[config.mk]
export PLATFORM = ihp-sg13g2
export DESIGN_NAME = uart_term_writer_flat
export DESIGN_NICKNAME = d
export VERILOG_FILES = /design/src/rtl/uart_term_writer_if.sv /design/src/rtl/uart_term_writer.sv /design/src/flat_wrapper.sv
export SDC_FILE = /design/constraint.sdc
export NUM_CORES = 1
export LEC_CHECK = 0
export BUFFER_PORTS_ARGS = -buffer_cell sg13g2_buf_2
export CAP_MARGIN = 20
export CORE_MARGIN = 20
export CORE_UTILIZATION = 45
export DETAILED_ROUTE_END_ITERATION = 6
export PLACE_DENSITY = 0.67
export SETUP_SLACK_MARGIN = 0.4
export SYNTH_ARGS = -nofsm -noshare
export SYNTH_HDL_FRONTEND = slang
export SYNTH_SLANG_ARGS = --single-unit
[constraint.sdc]
create_clock -name clk -period 1.9 [get_ports clk]
set_input_delay 0.285 -clock clk [delete_from_list [all_inputs] [get_ports clk]]
set_output_delay 0.285 -clock clk [all_outputs]
set_load 0.005 [all_outputs]
[src/rtl/uart_term_writer_if.sv]
// Byte input and charbuf write-port bundle for uart_term_writer.
interface uart_term_writer_if;
  logic [7:0]  in_data;
  logic        in_valid;
  logic [11:0] vram_addr;
  logic [7:0]  vram_data;
  logic        vram_we;

  modport master (
    output in_data, in_valid,
    input  vram_addr, vram_data, vram_we
  );

  modport slave (
    input  in_data, in_valid,
    output vram_addr, vram_data, vram_we
  );
endinterface

[src/rtl/uart_term_writer.sv]
// Terminal front end: turns received bytes into charbuf writes at a cursor, with line/screen clears.
// Define ANSI_ESC_EN to consume ESC/CSI sequences (ESC[2J, ESC[H, ESC[..m).
module uart_term_writer #(
  parameter int          COLS  = 80,
  parameter int          ROWS  = 30,
  parameter logic [7:0]  BLANK = 8'h20
) (
  input  logic               clk,
  input  logic               rst,
  uart_term_writer_if.slave  term,
  output logic [6:0]         cursor_col,
  output logic [4:0]         cursor_row,
  output logic               busy,
  output logic               overrun
);

  localparam logic [6:0] COL_LAST = 7'(COLS - 1);
  localparam logic [4:0] ROW_LAST = 5'(ROWS - 1);

`ifdef ANSI_ESC_EN
  typedef enum logic [2:0] {IDLE, CLR_SCR, CLR_LINE, ESC, CSI} state_t;
`else
  typedef enum logic [2:0] {IDLE, CLR_SCR, CLR_LINE} state_t;
`endif

  state_t      state_q, state_d;
  logic [4:0]  row_q, row_d;
  logic [6:0]  col_q, col_d;
  logic [4:0]  sw_row_q, sw_row_d;
  logic [6:0]  sw_col_q, sw_col_d;
  logic [7:0]  hold_q, hold_d;
  logic        hold_full_q, hold_full_d;
  logic        ovr_q, ovr_d;
  logic        we_q, we_d;
  logic [11:0] addr_q, addr_d;
  logic [7:0]  data_q, data_d;

  logic        busy_w;
  logic        take;
  logic [7:0]  cur_byte;
  logic [4:0]  row_adv;

  assign busy_w   = (state_q == CLR_SCR) || (state_q == CLR_LINE);
  // The held byte always goes first so bytes are processed in arrival order.
  assign take     = !busy_w && (hold_full_q || term.in_valid);
  assign cur_byte = hold_full_q ? hold_q : term.in_data;
  assign row_adv  = (row_q == ROW_LAST) ? 5'd0 : row_q + 5'd1;

`ifdef ANSI_ESC_EN
  logic [6:0]  param_q, param_d;
  logic [10:0] csi_acc;
  logic [6:0]  csi_sat;

  assign csi_acc = ({4'b0, param_q} * 11'd10) + {7'b0, cur_byte[3:0]};
  assign csi_sat = (csi_acc > 11'd99) ? 7'd99 : csi_acc[6:0];
`endif

  always_comb begin
    state_d     = state_q;
    row_d       = row_q;
    col_d       = col_q;
    sw_row_d    = sw_row_q;
    sw_col_d    = sw_col_q;
    hold_d      = hold_q;
    hold_full_d = hold_full_q;
    ovr_d       = ovr_q;
    we_d        = 1'b0;
    addr_d      = addr_q;
    data_d      = data_q;
`ifdef ANSI_ESC_EN
    param_d     = param_q;
`endif

    if (busy_w) begin
      if (term.in_valid) begin
        if (!hold_full_q) begin
          hold_d      = term.in_data;
          hold_full_d = 1'b1;
        end else begin
          ovr_d = 1'b1;
        end
      end
    end else if (hold_full_q) begin
      if (term.in_valid) hold_d = term.in_data;
      else               hold_full_d = 1'b0;
    end

    unique case (state_q)
      CLR_SCR: begin
        we_d   = 1'b1;
        addr_d = {sw_row_q, sw_col_q};
        data_d = BLANK;
        if (sw_col_q == COL_LAST) begin
          sw_col_d = '0;
          if (sw_row_q == ROW_LAST) begin
            sw_row_d = '0;
            state_d  = IDLE;
          end else begin
            sw_row_d = sw_row_q + 5'd1;
          end
        end else begin
          sw_col_d = sw_col_q + 7'd1;
        end
      end

      CLR_LINE: begin
        we_d   = 1'b1;
        addr_d = {sw_row_q, sw_col_q};
        data_d = BLANK;
        if (sw_col_q == COL_LAST) begin
          sw_col_d = '0;
          state_d  = IDLE;
        end else begin
          sw_col_d = sw_col_q + 7'd1;
        end
      end

      IDLE: begin
        if (take) begin
          if (cur_byte >= 8'h20 && cur_byte <= 8'h7E) begin
            we_d   = 1'b1;
            addr_d = {row_q, col_q};
            data_d = cur_byte;
            if (col_q == COL_LAST) begin
              col_d    = '0;
              row_d    = row_adv;
              sw_row_d = row_adv;
              sw_col_d = '0;
              state_d  = CLR_LINE;
            end else begin
              col_d = col_q + 7'd1;
            end
          end else begin
            case (cur_byte)
              8'h0D: col_d = '0;
              8'h0A: begin
                row_d    = row_adv;
                sw_row_d = row_adv;
                sw_col_d = '0;
                state_d  = CLR_LINE;
              end
              8'h08: begin
                if (col_q != 7'd0) begin
                  col_d  = col_q - 7'd1;
                  we_d   = 1'b1;
                  addr_d = {row_q, col_q - 7'd1};
                  data_d = BLANK;
                end
              end
              8'h0C: begin
                row_d    = '0;
                col_d    = '0;
                sw_row_d = '0;
                sw_col_d = '0;
                state_d  = CLR_SCR;
              end
`ifdef ANSI_ESC_EN
              8'h1B: state_d = ESC;
`endif
              default: ;
            endcase
          end
        end
      end

`ifdef ANSI_ESC_EN
      ESC: begin
        if (take) begin
          param_d = '0;
          state_d = (cur_byte == 8'h5B) ? CSI : IDLE;
        end
      end

      CSI: begin
        if (take) begin
          if (cur_byte >= 8'h30 && cur_byte <= 8'h39) begin
            param_d = csi_sat;
          end else if (cur_byte == 8'h3B) begin
            param_d = '0;
          end else if (cur_byte < 8'h30 || cur_byte > 8'h3F) begin
            // Final byte or junk: either way the sequence ends here.
            state_d = IDLE;
            if (cur_byte == 8'h4A && param_q == 7'd2) begin
              row_d    = '0;
              col_d    = '0;
              sw_row_d = '0;
              sw_col_d = '0;
              state_d  = CLR_SCR;
            end else if (cur_byte == 8'h48) begin
              row_d = '0;
              col_d = '0;
            end
          end
        end
      end
`endif

      default: state_d = IDLE;
    endcase
  end

  always_ff @(posedge clk) begin
    if (rst) begin
      state_q     <= CLR_SCR;
      row_q       <= '0;
      col_q       <= '0;
      sw_row_q    <= '0;
      sw_col_q    <= '0;
      hold_q      <= '0;
      hold_full_q <= 1'b0;
      ovr_q       <= 1'b0;
      we_q        <= 1'b0;
      addr_q      <= '0;
      data_q      <= BLANK;
`ifdef ANSI_ESC_EN
      param_q     <= '0;
`endif
    end else begin
      state_q     <= state_d;
      row_q       <= row_d;
      col_q       <= col_d;
      sw_row_q    <= sw_row_d;
      sw_col_q    <= sw_col_d;
      hold_q      <= hold_d;
      hold_full_q <= hold_full_d;
      ovr_q       <= ovr_d;
      we_q        <= we_d;
      addr_q      <= addr_d;
      data_q      <= data_d;
`ifdef ANSI_ESC_EN
      param_q     <= param_d;
`endif
    end
  end

  assign term.vram_we   = we_q;
  assign term.vram_addr = addr_q;
  assign term.vram_data = data_q;
  assign cursor_col     = col_q;
  assign cursor_row     = row_q;
  assign busy           = busy_w;
  assign overrun        = ovr_q;

endmodule

[src/flat_wrapper.sv]
// flat-port wrapper written by rule: the top's interface ports become plain ports
module uart_term_writer_flat 
#(
  parameter int          COLS  = 80,
  parameter int          ROWS  = 30,
  parameter logic [7:0]  BLANK = 8'h20
)
  (clk, rst, cursor_col, cursor_row, busy, overrun, term_in_data, term_in_valid, term_vram_addr, term_vram_data, term_vram_we);
  uart_term_writer_if term_i ();
  input  logic clk;
  input  logic rst;
  output logic [6:0] cursor_col;
  output logic [4:0] cursor_row;
  output logic busy;
  output logic overrun;
  input wire logic [$bits(term_i.in_data)-1:0] term_in_data;
  input wire logic [$bits(term_i.in_valid)-1:0] term_in_valid;
  output wire logic [$bits(term_i.vram_addr)-1:0] term_vram_addr;
  output wire logic [$bits(term_i.vram_data)-1:0] term_vram_data;
  output wire logic [$bits(term_i.vram_we)-1:0] term_vram_we;
  assign term_i.in_data = term_in_data;
  assign term_i.in_valid = term_in_valid;
  assign term_vram_addr = term_i.vram_addr;
  assign term_vram_data = term_i.vram_data;
  assign term_vram_we = term_i.vram_we;
  uart_term_writer #(.COLS(COLS), .ROWS(ROWS), .BLANK(BLANK)) u_core (.clk(clk), .rst(rst), .term(term_i), .cursor_col(cursor_col), .cursor_row(cursor_row), .busy(busy), .overrun(overrun));
endmodule
==> results.md, run 1 <==
* WL/cell at 23.7 um
* First-pass GRT wire length at 21.9 mm
* Crit. End Element: register
* Wire length on Metal3 at 6.19 mm
* Mapped Area at 6870 um2
* Final hold violation count at 0
* Number of port buffers at 44
* Worst vdd ir at 3.09 mV
* CTS Root Cell: buf_4
* Final Util at 56.1%
* CTS clk-pin slew, worst paths at 50 ps
* Reg2reg setup slack at 320 ps
* Critical path peak fanout at 7
* DR DRC count at 0
* DP Area at 7390 um2
* Fin area at 8110 um2
* Area growth syn-to-layout at 18.1%
* Rows at 31
* FF-to-FF End: u_core.sw_col_q[3]
* Clock skew at 5.33 ps
* Starting DRC count in detailed routing at 196
* Post-synthesis sequential area ratio at 40.0%
* Synthesis warning total at 1
* RSZ-0062 raised after global routing: true
* Detailed placer's ending HPWL at 10.7 mm
* Well-tap cell count at 0
* Reg2reg start: u_core.hold_full_q
* Commonest non-fill, non-tap cell in the layout: tiehi
* Fmax at 632 MHz
* Top cell type's share of synthesized area at 40.0%
* CP startpoint kind: register
* WP data required at 2030 ps
* Clock sink total at 56
* CP Class: reg2reg
* Pin count of the biggest net entering global routing at 9
* Placed cell count at 557
* Die Span Y at 164 um
* CTS Hold Buffers Added at 0
* Final Cycle Share at 83.3%
* Syn Area/Cell at 14.7 um2
* Mapped Cells at 467
* Later-pin clock latency in the skew report at 250 ps
* Total grt overflow at 0
* Fin nets at 612
* Deepest clock path buffer count at 2
* Endpoints failing setup at 0
* Worst hold start: term_in_valid
* Io pins at 46
* Max-slew violations at 0
* Hold crit path type: in2reg
* N_diodes at 0
* Yosys reg bits at 56
* Final TNS setup at 0 ps
* Slew margin rel. at 86.4%
* Finished Layout Cells at 599
* Top_reg_cell synth: dfrbpq_1
* Worst Hold Depth at 3
* Worst-margin pin slew at 342 ps
* Via/cell ratio at 6.06
* Total Routing Usage GR at 7.10%
* Initial antenna violation count at 0
* H-tree levels at 3
* Num CTS Buffers at 9
* Hold endpoint: u_core.hold_full_q
* Pwr dens at 277 nW/um2
* Area leader, netlist: dfrbpq_1
* TritonRoute pass-1 iters at 4
* Outcome: finished clean
* Die width at 164 um
* CP arrival at 1720 ps
* Synth cell types at 41
* Ranking of synthesized cells by area: dfrbpq_1 40%, nor2_1 5.7%, a21oi_1 5.4%
* Most frequent cells in the layout: 56 x tiehi, 55 x buf_2, 54 x dfrbpq_1
* Via count at 3631
* Core ar. at 14500 um2
* Die ar. at 26700 um2
* TritonCTS clock tree: done
* Final wirelength at 14.2 mm
* Max-fanout violation count at 0
* RD Place Congestion at 0.508
* Post-route ant nets at 0
* Initial core utilization at 47.5%
* Wire length on Metal4 at 564 um
* DRT Metal2 WL at 7.43 mm
* Vias in the first global route at 3518
* Ratio of cells with drive above 1 in the final layout at 21.9%
* Minimum clock period at 1580 ps
* Max Cap Viol at 0
* LEAKAGE at 0.434 uW
* Worst Reg-to-Reg Cells at 10
## per-layer routing
layer   GRT usage (%)  vias up  part of all wire, %
Metal1              -     1865                    -
Metal2           18.1     1643                   52
Metal3           11.0      123                   44
Metal4         0.0514        0                  4.0
Metal5              0        -                    0
## cell usage after synthesis (3+ instances only)
master    count
buf_8         7
nor2b_1      12
nand3b_1      4
nor3_1       17
a21o_1        8
and2_1       20
mux2_2        6
o21ai_1      35
dfrbpq_1     56
nand2_1      28
or2_1         7
nand4_1       7
nor4_1        7
buf_4         6
mux2_1       13
a221oi_1      7
buf_2         9
nand3_1      17
nor2_1       54
xnor2_1       5
a22oi_1      22
a21oi_1      41
buf_1        24
and4_1        3
xor2_1        5
nor2_2        3
nand2b_1     13
and3_1        4
inv_1        13
## critical path: stages (launching register included)
cell and delay [ps]:
dfrbpq_2 250, mux2_2 210, and3_1 110, a221oi_1 220, buf_2 160, buf_8 90
a21oi_2 60, or2_2 170, buf_2 100, a21oi_2 70, nor4_2 40
## report_power, final
group          total (uW)  internal [uW]  switching (uW)
Clock                 430            175             255
Sequential           1620           1610            13.4
Combinational         200           96.4             104
## timing repair
action                                  in CTS  in global routing
setup buffers                               24                  9
hold endpoints to repair                     0                  0
endpoints found under the setup margin      45                 46
gates resized for setup                     23                 43
gates cloned                                 0                  0
pin swaps                                   13                 33
## flip-flops by register name, summed over array words and instances (netlist names)
signal                 cells
u_core.hold_full_q         1
u_core.term.vram_data      7
u_core.cursor_row          5
u_core.term.vram_addr     12
u_core.sw_row_q            5
u_core.cursor_col          7
u_core.overrun             1
u_core.term.vram_we        1
u_core.sw_col_q            7
u_core.hold_q              8
u_core.state_q             2
## area by class of cell
class	count	area (um2)
Clock buffer	9	131
Sequential cell	56	2750
Tie cell	57	414
Inverter	14	79.8
Multi-Input combinational cell	348	3640
Fill cell	814	6340
Timing Repair Buffer	115	1100
## metrics by stage
| step | setup slack (ps) | hold slack [ps] | power (uW) |
|---|---|---|---|
| floorplan | 449 | 274 | 1770 |
| global placement | 170 | 281 | 1800 |
| detailed placement | 141 | 282 | 1800 |
| CTS | 374 | 256 | 2250 |
| global route | 251 | 251 | 2320 |
| finish | 317 | 262 | 2250 |
## cells by family (layout without fill, tap and decap cells)
| kind of cell | count (synthesis) | count (layout) | share of synthesized area, % |
|---|---|---|---|
| compound gates | 114 | 114 | 16.7 |
| xor+xnor | 10 | 10 | 2.11 |
| buf+inv | 61 | 138 | 9.20 |
| flops | 56 | 56 | 40.0 |
| mux | 19 | 19 | 5.18 |
| other cells | 2 | 57 | 0.211 |
| simple gates | 205 | 205 | 26.7 |
## worst max-delay path by stage
stage / from / to / slack [ps]
finish: u_core.hold_full_q / u_core.sw_col_q[3] / 320
global route: u_core.cursor_col[0] / u_core.sw_col_q[5] / 250
CTS: u_core.hold_full_q / u_core.cursor_col[4] / 370
detailed placement: u_core.hold_full_q / u_core.cursor_col[4] / 140
global placement: u_core.hold_full_q / u_core.term.vram_addr[9] / 170
floorplan: u_core.hold_full_q / u_core.sw_col_q[5] / 450
Power figures use the tool's default switching activity.
==> inputs of run 2 (changes only) <==
--- a/config.mk
+++ b/config.mk
@@ -5,12 +5,13 @@
 export SDC_FILE = /design/constraint.sdc
 export NUM_CORES = 1
 export LEC_CHECK = 0
+export ABC_AREA = 1
 export BUFFER_PORTS_ARGS = -buffer_cell sg13g2_buf_2
 export CAP_MARGIN = 20
 export CORE_MARGIN = 20
 export CORE_UTILIZATION = 45
 export DETAILED_ROUTE_END_ITERATION = 6
-export PLACE_DENSITY = 0.67
+export PLACE_DENSITY = 0.69
 export SETUP_SLACK_MARGIN = 0.4
 export SYNTH_ARGS = -nofsm -noshare
 export SYNTH_HDL_FRONTEND = slang
==> constraint.sdc (replaced) <==
create_clock -name clk -period 1.4 [get_ports clk]
set_input_delay 0.21 -clock clk [delete_from_list [all_inputs] [get_ports clk]]
set_output_delay 0.21 -clock clk [all_outputs]
set_load 0.005 [all_outputs]
==> run 2 against run 1 <==
The run now ends with setup timing unresolved. Clock power grew 56%. Clock-buffer cell count grew 7. Combinational power grew 57%. Utilization grew 7.7 points. Cell area grew 11%. Sequential power grew 36%. Critical path type unchanged. Critical endpoint is now u_core.sw_row_q[1]. Largest cell class unchanged. Highest routed layer unchanged.
==> results.md, run 2 <==
* Outcome: finished, violations left (was finished clean)
* Violated checks: setup timing
* Synth cell types at 29 (was 41)
* Hold endpoint: u_core.state_q[1] (was u_core.hold_full_q)
* Worst hold start: rst (was term_in_valid)
* # fillers at 786 (was 814)
* Critical path peak fanout at 5 (was 7)
* Well-tap cell count at 0 (unchanged)
* Core ar. at 14100 um2 (was 14500 um2)
* TritonCTS clock tree: done (unchanged)
* First-pass GRT wire length at 22.3 mm (was 21.9 mm)
* Metal3 Use GR at 11.2% (was 11.0%)
* Metal4 usage at 0.316% (was 0.0514%)
* Max-fanout violation count at 0 (unchanged)
* Most Crowded Layer GR: Metal2 (unchanged)
* WP data required at 1530 ps (was 2030 ps)
* Slew margin rel. at 91.0% (was 86.4%)
* Top_reg_cell synth: dfrbpq_1 (unchanged)
* Die width at 161 um (was 164 um)
* Crit. End Element: register (unchanged)
* Comb pwr share at 9.9% (was 8.9%)
* Yosys reg bits at 56 (unchanged)
* Post-synth top cells: 86 x nand2_1, 60 x nor2_1, 59 x inv_1, 56 x dfrbpq_1, 50 x a21oi_1 (was 56 x dfrbpq_1, 54 x nor2_1, 41 x a21oi_1, 35 x o21ai_1, 28 x nand2_1)
* Most frequent cells in the layout: 90 x buf_1, 56 x tiehi, 55 x inv_1 (was 56 x tiehi, 55 x buf_2, 54 x dfrbpq_1)
* Sw frac at 18.0% (was 16.5%)
* CTS Root Cell: buf_4 (unchanged)
* FF-to-FF End: u_core.sw_row_q[1] (was u_core.sw_col_q[3])
* Worst Hold Depth at 2 (was 3)
* DP Area at 7860 um2 (was 7390 um2)
* CP startpoint kind: register (unchanged)
* Fmax at 630 MHz (was 632 MHz)
* Area growth syn-to-layout at 37.2% (was 18.1%)
* Max Cap Viol at 0 (unchanged)
* Cell internal pwr at 2610 uW (was 1880 uW)
* Commonest non-fill, non-tap cell in the layout: buf_1 (was tiehi)
* Fin area at 9000 um2 (was 8110 um2)
* Endpoints failing setup at 46 (was 0)
* GR Util Metal2 at 18.8% (was 18.1%)
* Reg2reg start: u_core.hold_full_q (unchanged)
* Starting DRC count in detailed routing at 197 (was 196)
* Final wirelength at 14.2 mm (about the same)
* Vias in the first global route at 3704 (was 3518)
* Number of port buffers at 44 (unchanged)
* LEAKAGE at 0.371 uW (was 0.434 uW)
* Num CTS Buffers at 9 (unchanged)
* Max FFs per register at 12 (unchanged)
* N_diodes at 0 (unchanged)
* Mapped Cells at 502 (was 467)
* Clock network fraction of design power at 21.1% (was 19.1%)
* Deepest clock path buffer count at 2 (unchanged)
* CP arrival at 1720 ps (about the same)
* Initial antenna violation count at 0 (unchanged)
* Pwr dens at 353 nW/um2 (was 277 nW/um2)
* Most frequent cell after synthesis: nand2_1 (was dfrbpq_1)
* Top cell type's share of synthesized area at 41.8% (was 40.0%)
* H-tree levels at 3 (unchanged)
* Worst-margin pin slew at 227 ps (was 342 ps)
* Reg2reg setup slack at -190 ps (was 320 ps)
* Max-slew violations at 0 (unchanged)
* WL/cell at 19.9 um (was 23.7 um)
* P_sw at 573 uW (was 372 uW)
* CP Class: reg2reg (unchanged)
* Final hold violation count at 0 (unchanged)
* Hold crit path type: in2reg (unchanged)
* Area leader, netlist: dfrbpq_1 (unchanged)
* Initial core utilization at 46.5% (was 47.5%)
* Via/cell ratio at 5.27 (was 6.06)
* Clock skew at 5.45 ps (was 5.33 ps)
* RSZ-0062 raised after global routing: true (unchanged)
* Total Routing Usage GR at 7.35% (was 7.10%)
* Die Span Y at 161 um (was 164 um)
* Ratio of cells with drive above 1 in the final layout at 29.8% (was 21.9%)
* Post-route ant nets at 0 (unchanged)
* Worst Reg-to-Reg Cells at 15 (was 10)
* Rows at 31 (unchanged)
* Syn Area/Cell at 13.1 um2 (was 14.7 um2)
* Via count at 3755 (was 3631)
* Pin count of the biggest net entering global routing at 9 (unchanged)
* Minimum clock period at 1590 ps (was 1580 ps)
* Post-synthesis sequential area ratio at 41.8% (was 40.0%)
* DR DRC count at 0 (unchanged)
* Synthesis warning total at 1 (unchanged)
* Clock sink total at 56 (unchanged)
* Register share of total power at 69.0% (was 72.0%)
* Ranking of synthesized cells by area: dfrbpq_1 42%, nand2_1 9.5%, a21oi_1 6.9% (was dfrbpq_1 40%, nor2_1 5.7%, a21oi_1 5.4%)
* CTS clk-pin slew, worst paths at 50 ps (about the same)
* Io pins at 46 (unchanged)
* Later-pin clock latency in the skew report at 240 ps (was 250 ps)
* Mapped Area at 6560 um2 (was 6870 um2)
* Final TNS setup at -5160 ps (was 0 ps)
* Worst vdd ir at 7.72 mV (was 3.09 mV)
* RD Place Congestion at 0.502 (was 0.508)
* Die ar. at 25800 um2 (was 26700 um2)
* Final Cycle Share at 113% (was 83.3%)
* Detailed placer's ending HPWL at 10.4 mm (was 10.7 mm)
* Total grt overflow at 0 (unchanged)
* Slack of the critical path at -188 ps (was 317 ps)
* TritonRoute pass-1 iters at 4 (unchanged)
* Fin nets at 718 (was 612)
[run 2: metal layers]
metal	wire length, um	up-vias
Metal3	6030	104
Metal4	582	0
Metal1	-	2004
Metal5	0	-
Metal2	7560	1647
[run 2: worst max-delay path, stage by stage, from the launching register on]
cell and delay [ps]:
dfrbpq_2 230, buf_8 100, nand2_2 30, inv_2 30, nor2_2 90, nand2_2 60
nor2_2 80, buf_1 80, nand3_1 100, nand3_1 90, nand3_1 150, buf_8 130
buf_8 70, nand2_2 70, nand2_2 70, nor2b_2 90
[run 2: worst max path at each step]
stage / startpoint / endpoint / slack, ps / cells past startpoint
finish: u_core.hold_full_q / u_core.sw_row_q[1] / -190 / 15
global route: u_core.hold_full_q / u_core.sw_row_q[1] / -320 / 15
CTS: u_core.hold_full_q / u_core.cursor_row[0] / -40 / 15
detailed placement: u_core.hold_full_q / u_core.cursor_row[0] / -150 / 12
global placement: u_core.hold_full_q / u_core.cursor_row[0] / -90 / 12
floorplan: u_core.hold_full_q / u_core.sw_col_q[3] / 100 / 13
[run 2: metrics by stage]
step                      instances  hold WS, ps  utilization [%]  power, uW  setup WS [ps]
after detailed placement        656          288             55.6       2480           -154
final                           712          130             63.8       3180           -188
after floorplan                 557          266                -       2400            104
after global placement          656          288             55.6       2480          -88.5
after CTS                       697          122             61.0       3170          -43.0
after global routing            712          112             63.8       3300           -325
[run 2: area by class of cell]
cell class,instances,area [um2],area share [%]
timing repair buffer,163,1800,20.0
sequential,56,2750,30.5
inverter,64,390,4.33
tie,57,414,4.59
multi-input combinational,356,3470,38.6
clock buffer,16,181,2.02
[run 2: timing repair]
item	CTS	global route
gates resized for setup	66	45
hold buffers	0	0
pin swaps	27	26
endpoints found under the setup margin	55	55
setup buffers	25	15
[run 2: power by group through the flow]
stage / sequential (uW) / combinational [uW] / clock [uW]
global placement: 2230 / 249 / 0
CTS: 2190 / 276 / 696
detailed placement: 2230 / 254 / 0
finish: 2200 / 315 / 669
global route: 2190 / 348 / 756
floorplan: 2220 / 176 / 0
[run 2: cells by family (layout without fill, tap and decap cells)]
logic type                count (synthesis)  count (layout)  synth area share, %
and+or+nand+nor                         242             242                 30.1
AOI/OAI and AO/OA                        99              99                 14.0
xor gates and xnor gates                 15              15                 3.32
buffers and inverters                    88             243                 10.6
other                                     2              57                0.221
DFF                                      56              56                 41.8
==> inputs of run 3 (changes only) <==
--- a/config.mk
+++ b/config.mk
@@ -8,7 +8,6 @@
 export ABC_AREA = 1
 export BUFFER_PORTS_ARGS = -buffer_cell sg13g2_buf_2
 export CAP_MARGIN = 20
-export CORE_MARGIN = 20
 export CORE_UTILIZATION = 45
 export DETAILED_ROUTE_END_ITERATION = 6
 export PLACE_DENSITY = 0.69
==> run 3 against run 2 <==
The flow still finishes with violations (setup timing). Sequential power about the same. Via count increased by 0.53%. Power increased by 0.36%. Critical path depth increased by 1. Die area decreased by 6.1%. Final cell count increased by 0.84%. Maximum frequency increased by 4.2%. Clock skew increased by 3.0 ps. Utilization decreased by 0.53 points. Cell area decreased by 0.83%. First-iteration DRC count increased by 18%. Non-clock buffer count increased by 6. Critical path type unchanged. Largest power group unchanged.
==> results.md, run 3 (synthesized netlist as in run 2, its figures left out) <==
* Outcome: finished, violations left (unchanged)
* Violated checks: setup timing (unchanged)
* Later-pin clock latency in the skew report at 250 ps (was 240 ps)
* Clock sink total at 56 (unchanged)
* Rows at 31 (unchanged)
* CP Class: reg2reg (unchanged)
* Commonest non-fill, non-tap cell in the layout: buf_1 (unchanged)
* RSZ-0062 raised after global routing: true (unchanged)
* Initial core utilization at 46.5% (unchanged)
* Crit. End Element: register (unchanged)
* Clock skew at 8.44 ps (was 5.45 ps)
* Well-tap cell count at 0 (unchanged)
* CP arrival at 1640 ps (was 1720 ps)
* Max FFs per register at 12 (unchanged)
* Detailed placer's ending HPWL at 10.2 mm (was 10.4 mm)
* Vias in the first global route at 3852 (was 3704)
* Worst Reg-to-Reg Cells at 16 (was 15)
* Hold endpoint: u_core.term.vram_addr[10] (was u_core.state_q[1])
* Cell internal pwr at 2620 uW (was 2610 uW)
* LEAKAGE at 0.373 uW (was 0.371 uW)
* DR DRC count at 0 (unchanged)
* TritonCTS clock tree: done (unchanged)
* H-tree levels at 3 (unchanged)
* Area occupied by multi-input gates at 3360 um2 (was 3470 um2)
* Launch point of the critical path: u_core.hold_full_q (unchanged)
* Final hold violation count at 0 (unchanged)
* Slack of the critical path at -123 ps (was -188 ps)
* Reg2reg setup slack at -120 ps (was -190 ps)
* Total Routing Usage GR at 8.04% (was 7.35%)
* Final wirelength at 14.1 mm (was 14.2 mm)
* Max Cap Viol at 0 (unchanged)
* Total grt overflow at 0 (unchanged)
* Die width at 156 um (was 161 um)
* Final Cycle Share at 109% (was 113%)
* Slew margin rel. at 91.5% (was 91.0%)
* Max-fanout violation count at 0 (unchanged)
* Pre-CTS setup slack at -73.8 ps (was -154 ps)
* WP data required at 1520 ps (was 1530 ps)
* Worst Hold Depth at 2 (unchanged)
* Number of port buffers at 44 (unchanged)
* DP Area at 7840 um2 (was 7860 um2)
* Post-route ant nets at 0 (unchanged)
* Die ar. at 24300 um2 (was 25800 um2)
* Worst hold slack at 155 ps (was 130 ps)
* Starting DRC count in detailed routing at 233 (was 197)
* Critical path peak fanout at 8 (was 5)
* Reg2reg start: u_core.hold_full_q (unchanged)
* Core ar. at 14100 um2 (unchanged)
* Num CTS Buffers at 9 (unchanged)
* TritonRoute pass-1 iters at 5 (was 4)
* Fmax at 656 MHz (was 630 MHz)
* CTS clk-pin slew, worst paths at 50 ps (about the same)
* N_diodes at 0 (unchanged)
* Hold crit path type: in2reg (unchanged)
* RD Place Congestion at 0.475 (was 0.502)
* Worst-margin pin slew at 212 ps (was 227 ps)
* Endpoints failing setup at 45 (was 46)
* Ratio of cells with drive above 1 in the final layout at 27.3% (was 29.8%)
* Die Span Y at 156 um (was 161 um)
* Clock network fraction of design power at 20.7% (was 21.1%)
* Pin count of the biggest net entering global routing at 9 (unchanged)
* Most frequent cells in the layout: 90 x buf_1, 60 x buf_2, 56 x tiehi (was 90 x buf_1, 56 x tiehi, 55 x inv_1)
* Worst vdd ir at 5.37 mV (was 7.72 mV)
* Fin nets at 724 (was 718)
* WL/cell at 19.6 um (was 19.9 um)
* Pwr dens at 357 nW/um2 (was 353 nW/um2)
* Deepest clock path buffer count at 2 (unchanged)
* Comb pwr share at 10.5% (was 9.9%)
* CP startpoint kind: register (unchanged)
* FF-to-FF End: u_core.sw_row_q[3] (was u_core.sw_row_q[1])
* Fin area at 8930 um2 (was 9000 um2)
* Initial antenna violation count at 0 (unchanged)
* CTS Root Cell: buf_4 (unchanged)
* Register share of total power at 68.8% (was 69.0%)
* Worst hold start: rst (unchanged)
* Via/cell ratio at 5.26 (was 5.27)
* Register area at 2750 um2 (unchanged)
* P_sw at 569 uW (was 573 uW)
* Area growth syn-to-layout at 36.1% (was 37.2%)
* Max-slew violations at 0 (unchanged)
* # fillers at 769 (was 786)
* First-pass GRT wire length at 22.8 mm (was 22.3 mm)
* Sw frac at 17.8% (was 18.0%)
* Minimum clock period at 1520 ps (was 1590 ps)
* Via count at 3775 (was 3755)
* Io pins at 46 (unchanged)
[run 3: power groups by stage]
stage / Sequential [uW] / Combinational [uW] / Clock (uW)
after floorplan: 2220 / 176 / 0
after global placement: 2230 / 250 / 0
after detailed placement: 2230 / 255 / 0
after CTS: 2190 / 288 / 692
after global routing: 2190 / 375 / 753
final: 2190 / 336 / 661
[run 3: final cells by class]
class	count	share of cell area (%)
sequential	56	30.8
multi-input combinational	356	37.6
tie	57	4.63
inverter	64	4.53
timing repair buffer	169	20.4
clock buffer	16	2.03
[run 3: timing repair]
action	in CTS	in global routing
hold buffers	0	0
setup endpoints to repair	55	55
resized for setup	52	43
setup buffers	35	14
cloned	0	0
pin swaps	19	28
[run 3: worst max path at each step]
stage / end / slack (ps) / depth (start not counted)
finish: u_core.sw_row_q[3] / -120 / 16
global route: u_core.sw_row_q[1] / -220 / 15
CTS: u_core.sw_row_q[3] / -30 / 15
detailed placement: u_core.sw_col_q[3] / -70 / 13
global placement: u_core.cursor_row[0] / -30 / 15
floorplan: u_core.sw_col_q[3] / 100 / 13
[run 3: critical path, stage by stage, from the launching register on]
cell      delay, ps
dfrbpq_2        210
buf_8            90
inv_8            30
buf_1            80
nand2_2          50
nand2_2          50
nand2_2          60
nor2_2           70
buf_1            90
nand3_1          90
nand3_1          80
nand3_1         130
buf_8           130
buf_16           80
nand3_1          40
nand2_1          60
nor2b_1          60
[run 3: layer usage]
metal   track usage, %  wire length, um  vias up
Metal1               -                -     2011
Metal2            20.4             7400     1635
Metal3            12.3             5950      129
Metal4           0.451              743        0
Metal5               0                0        -
[run 3: stage by stage]
step / utilization, % / total power, uW / TNS (ps) / std cells
after floorplan: - / 2400 / 0 / 557
after CTS: 60.8 / 3180 / -446 / 704
after detailed placement: 55.5 / 2480 / -1140 / 653
after global routing: 63.2 / 3320 / -7350 / 718
final: 63.2 / 3190 / -2510 / 718
after global placement: 55.5 / 2480 / -147 / 653
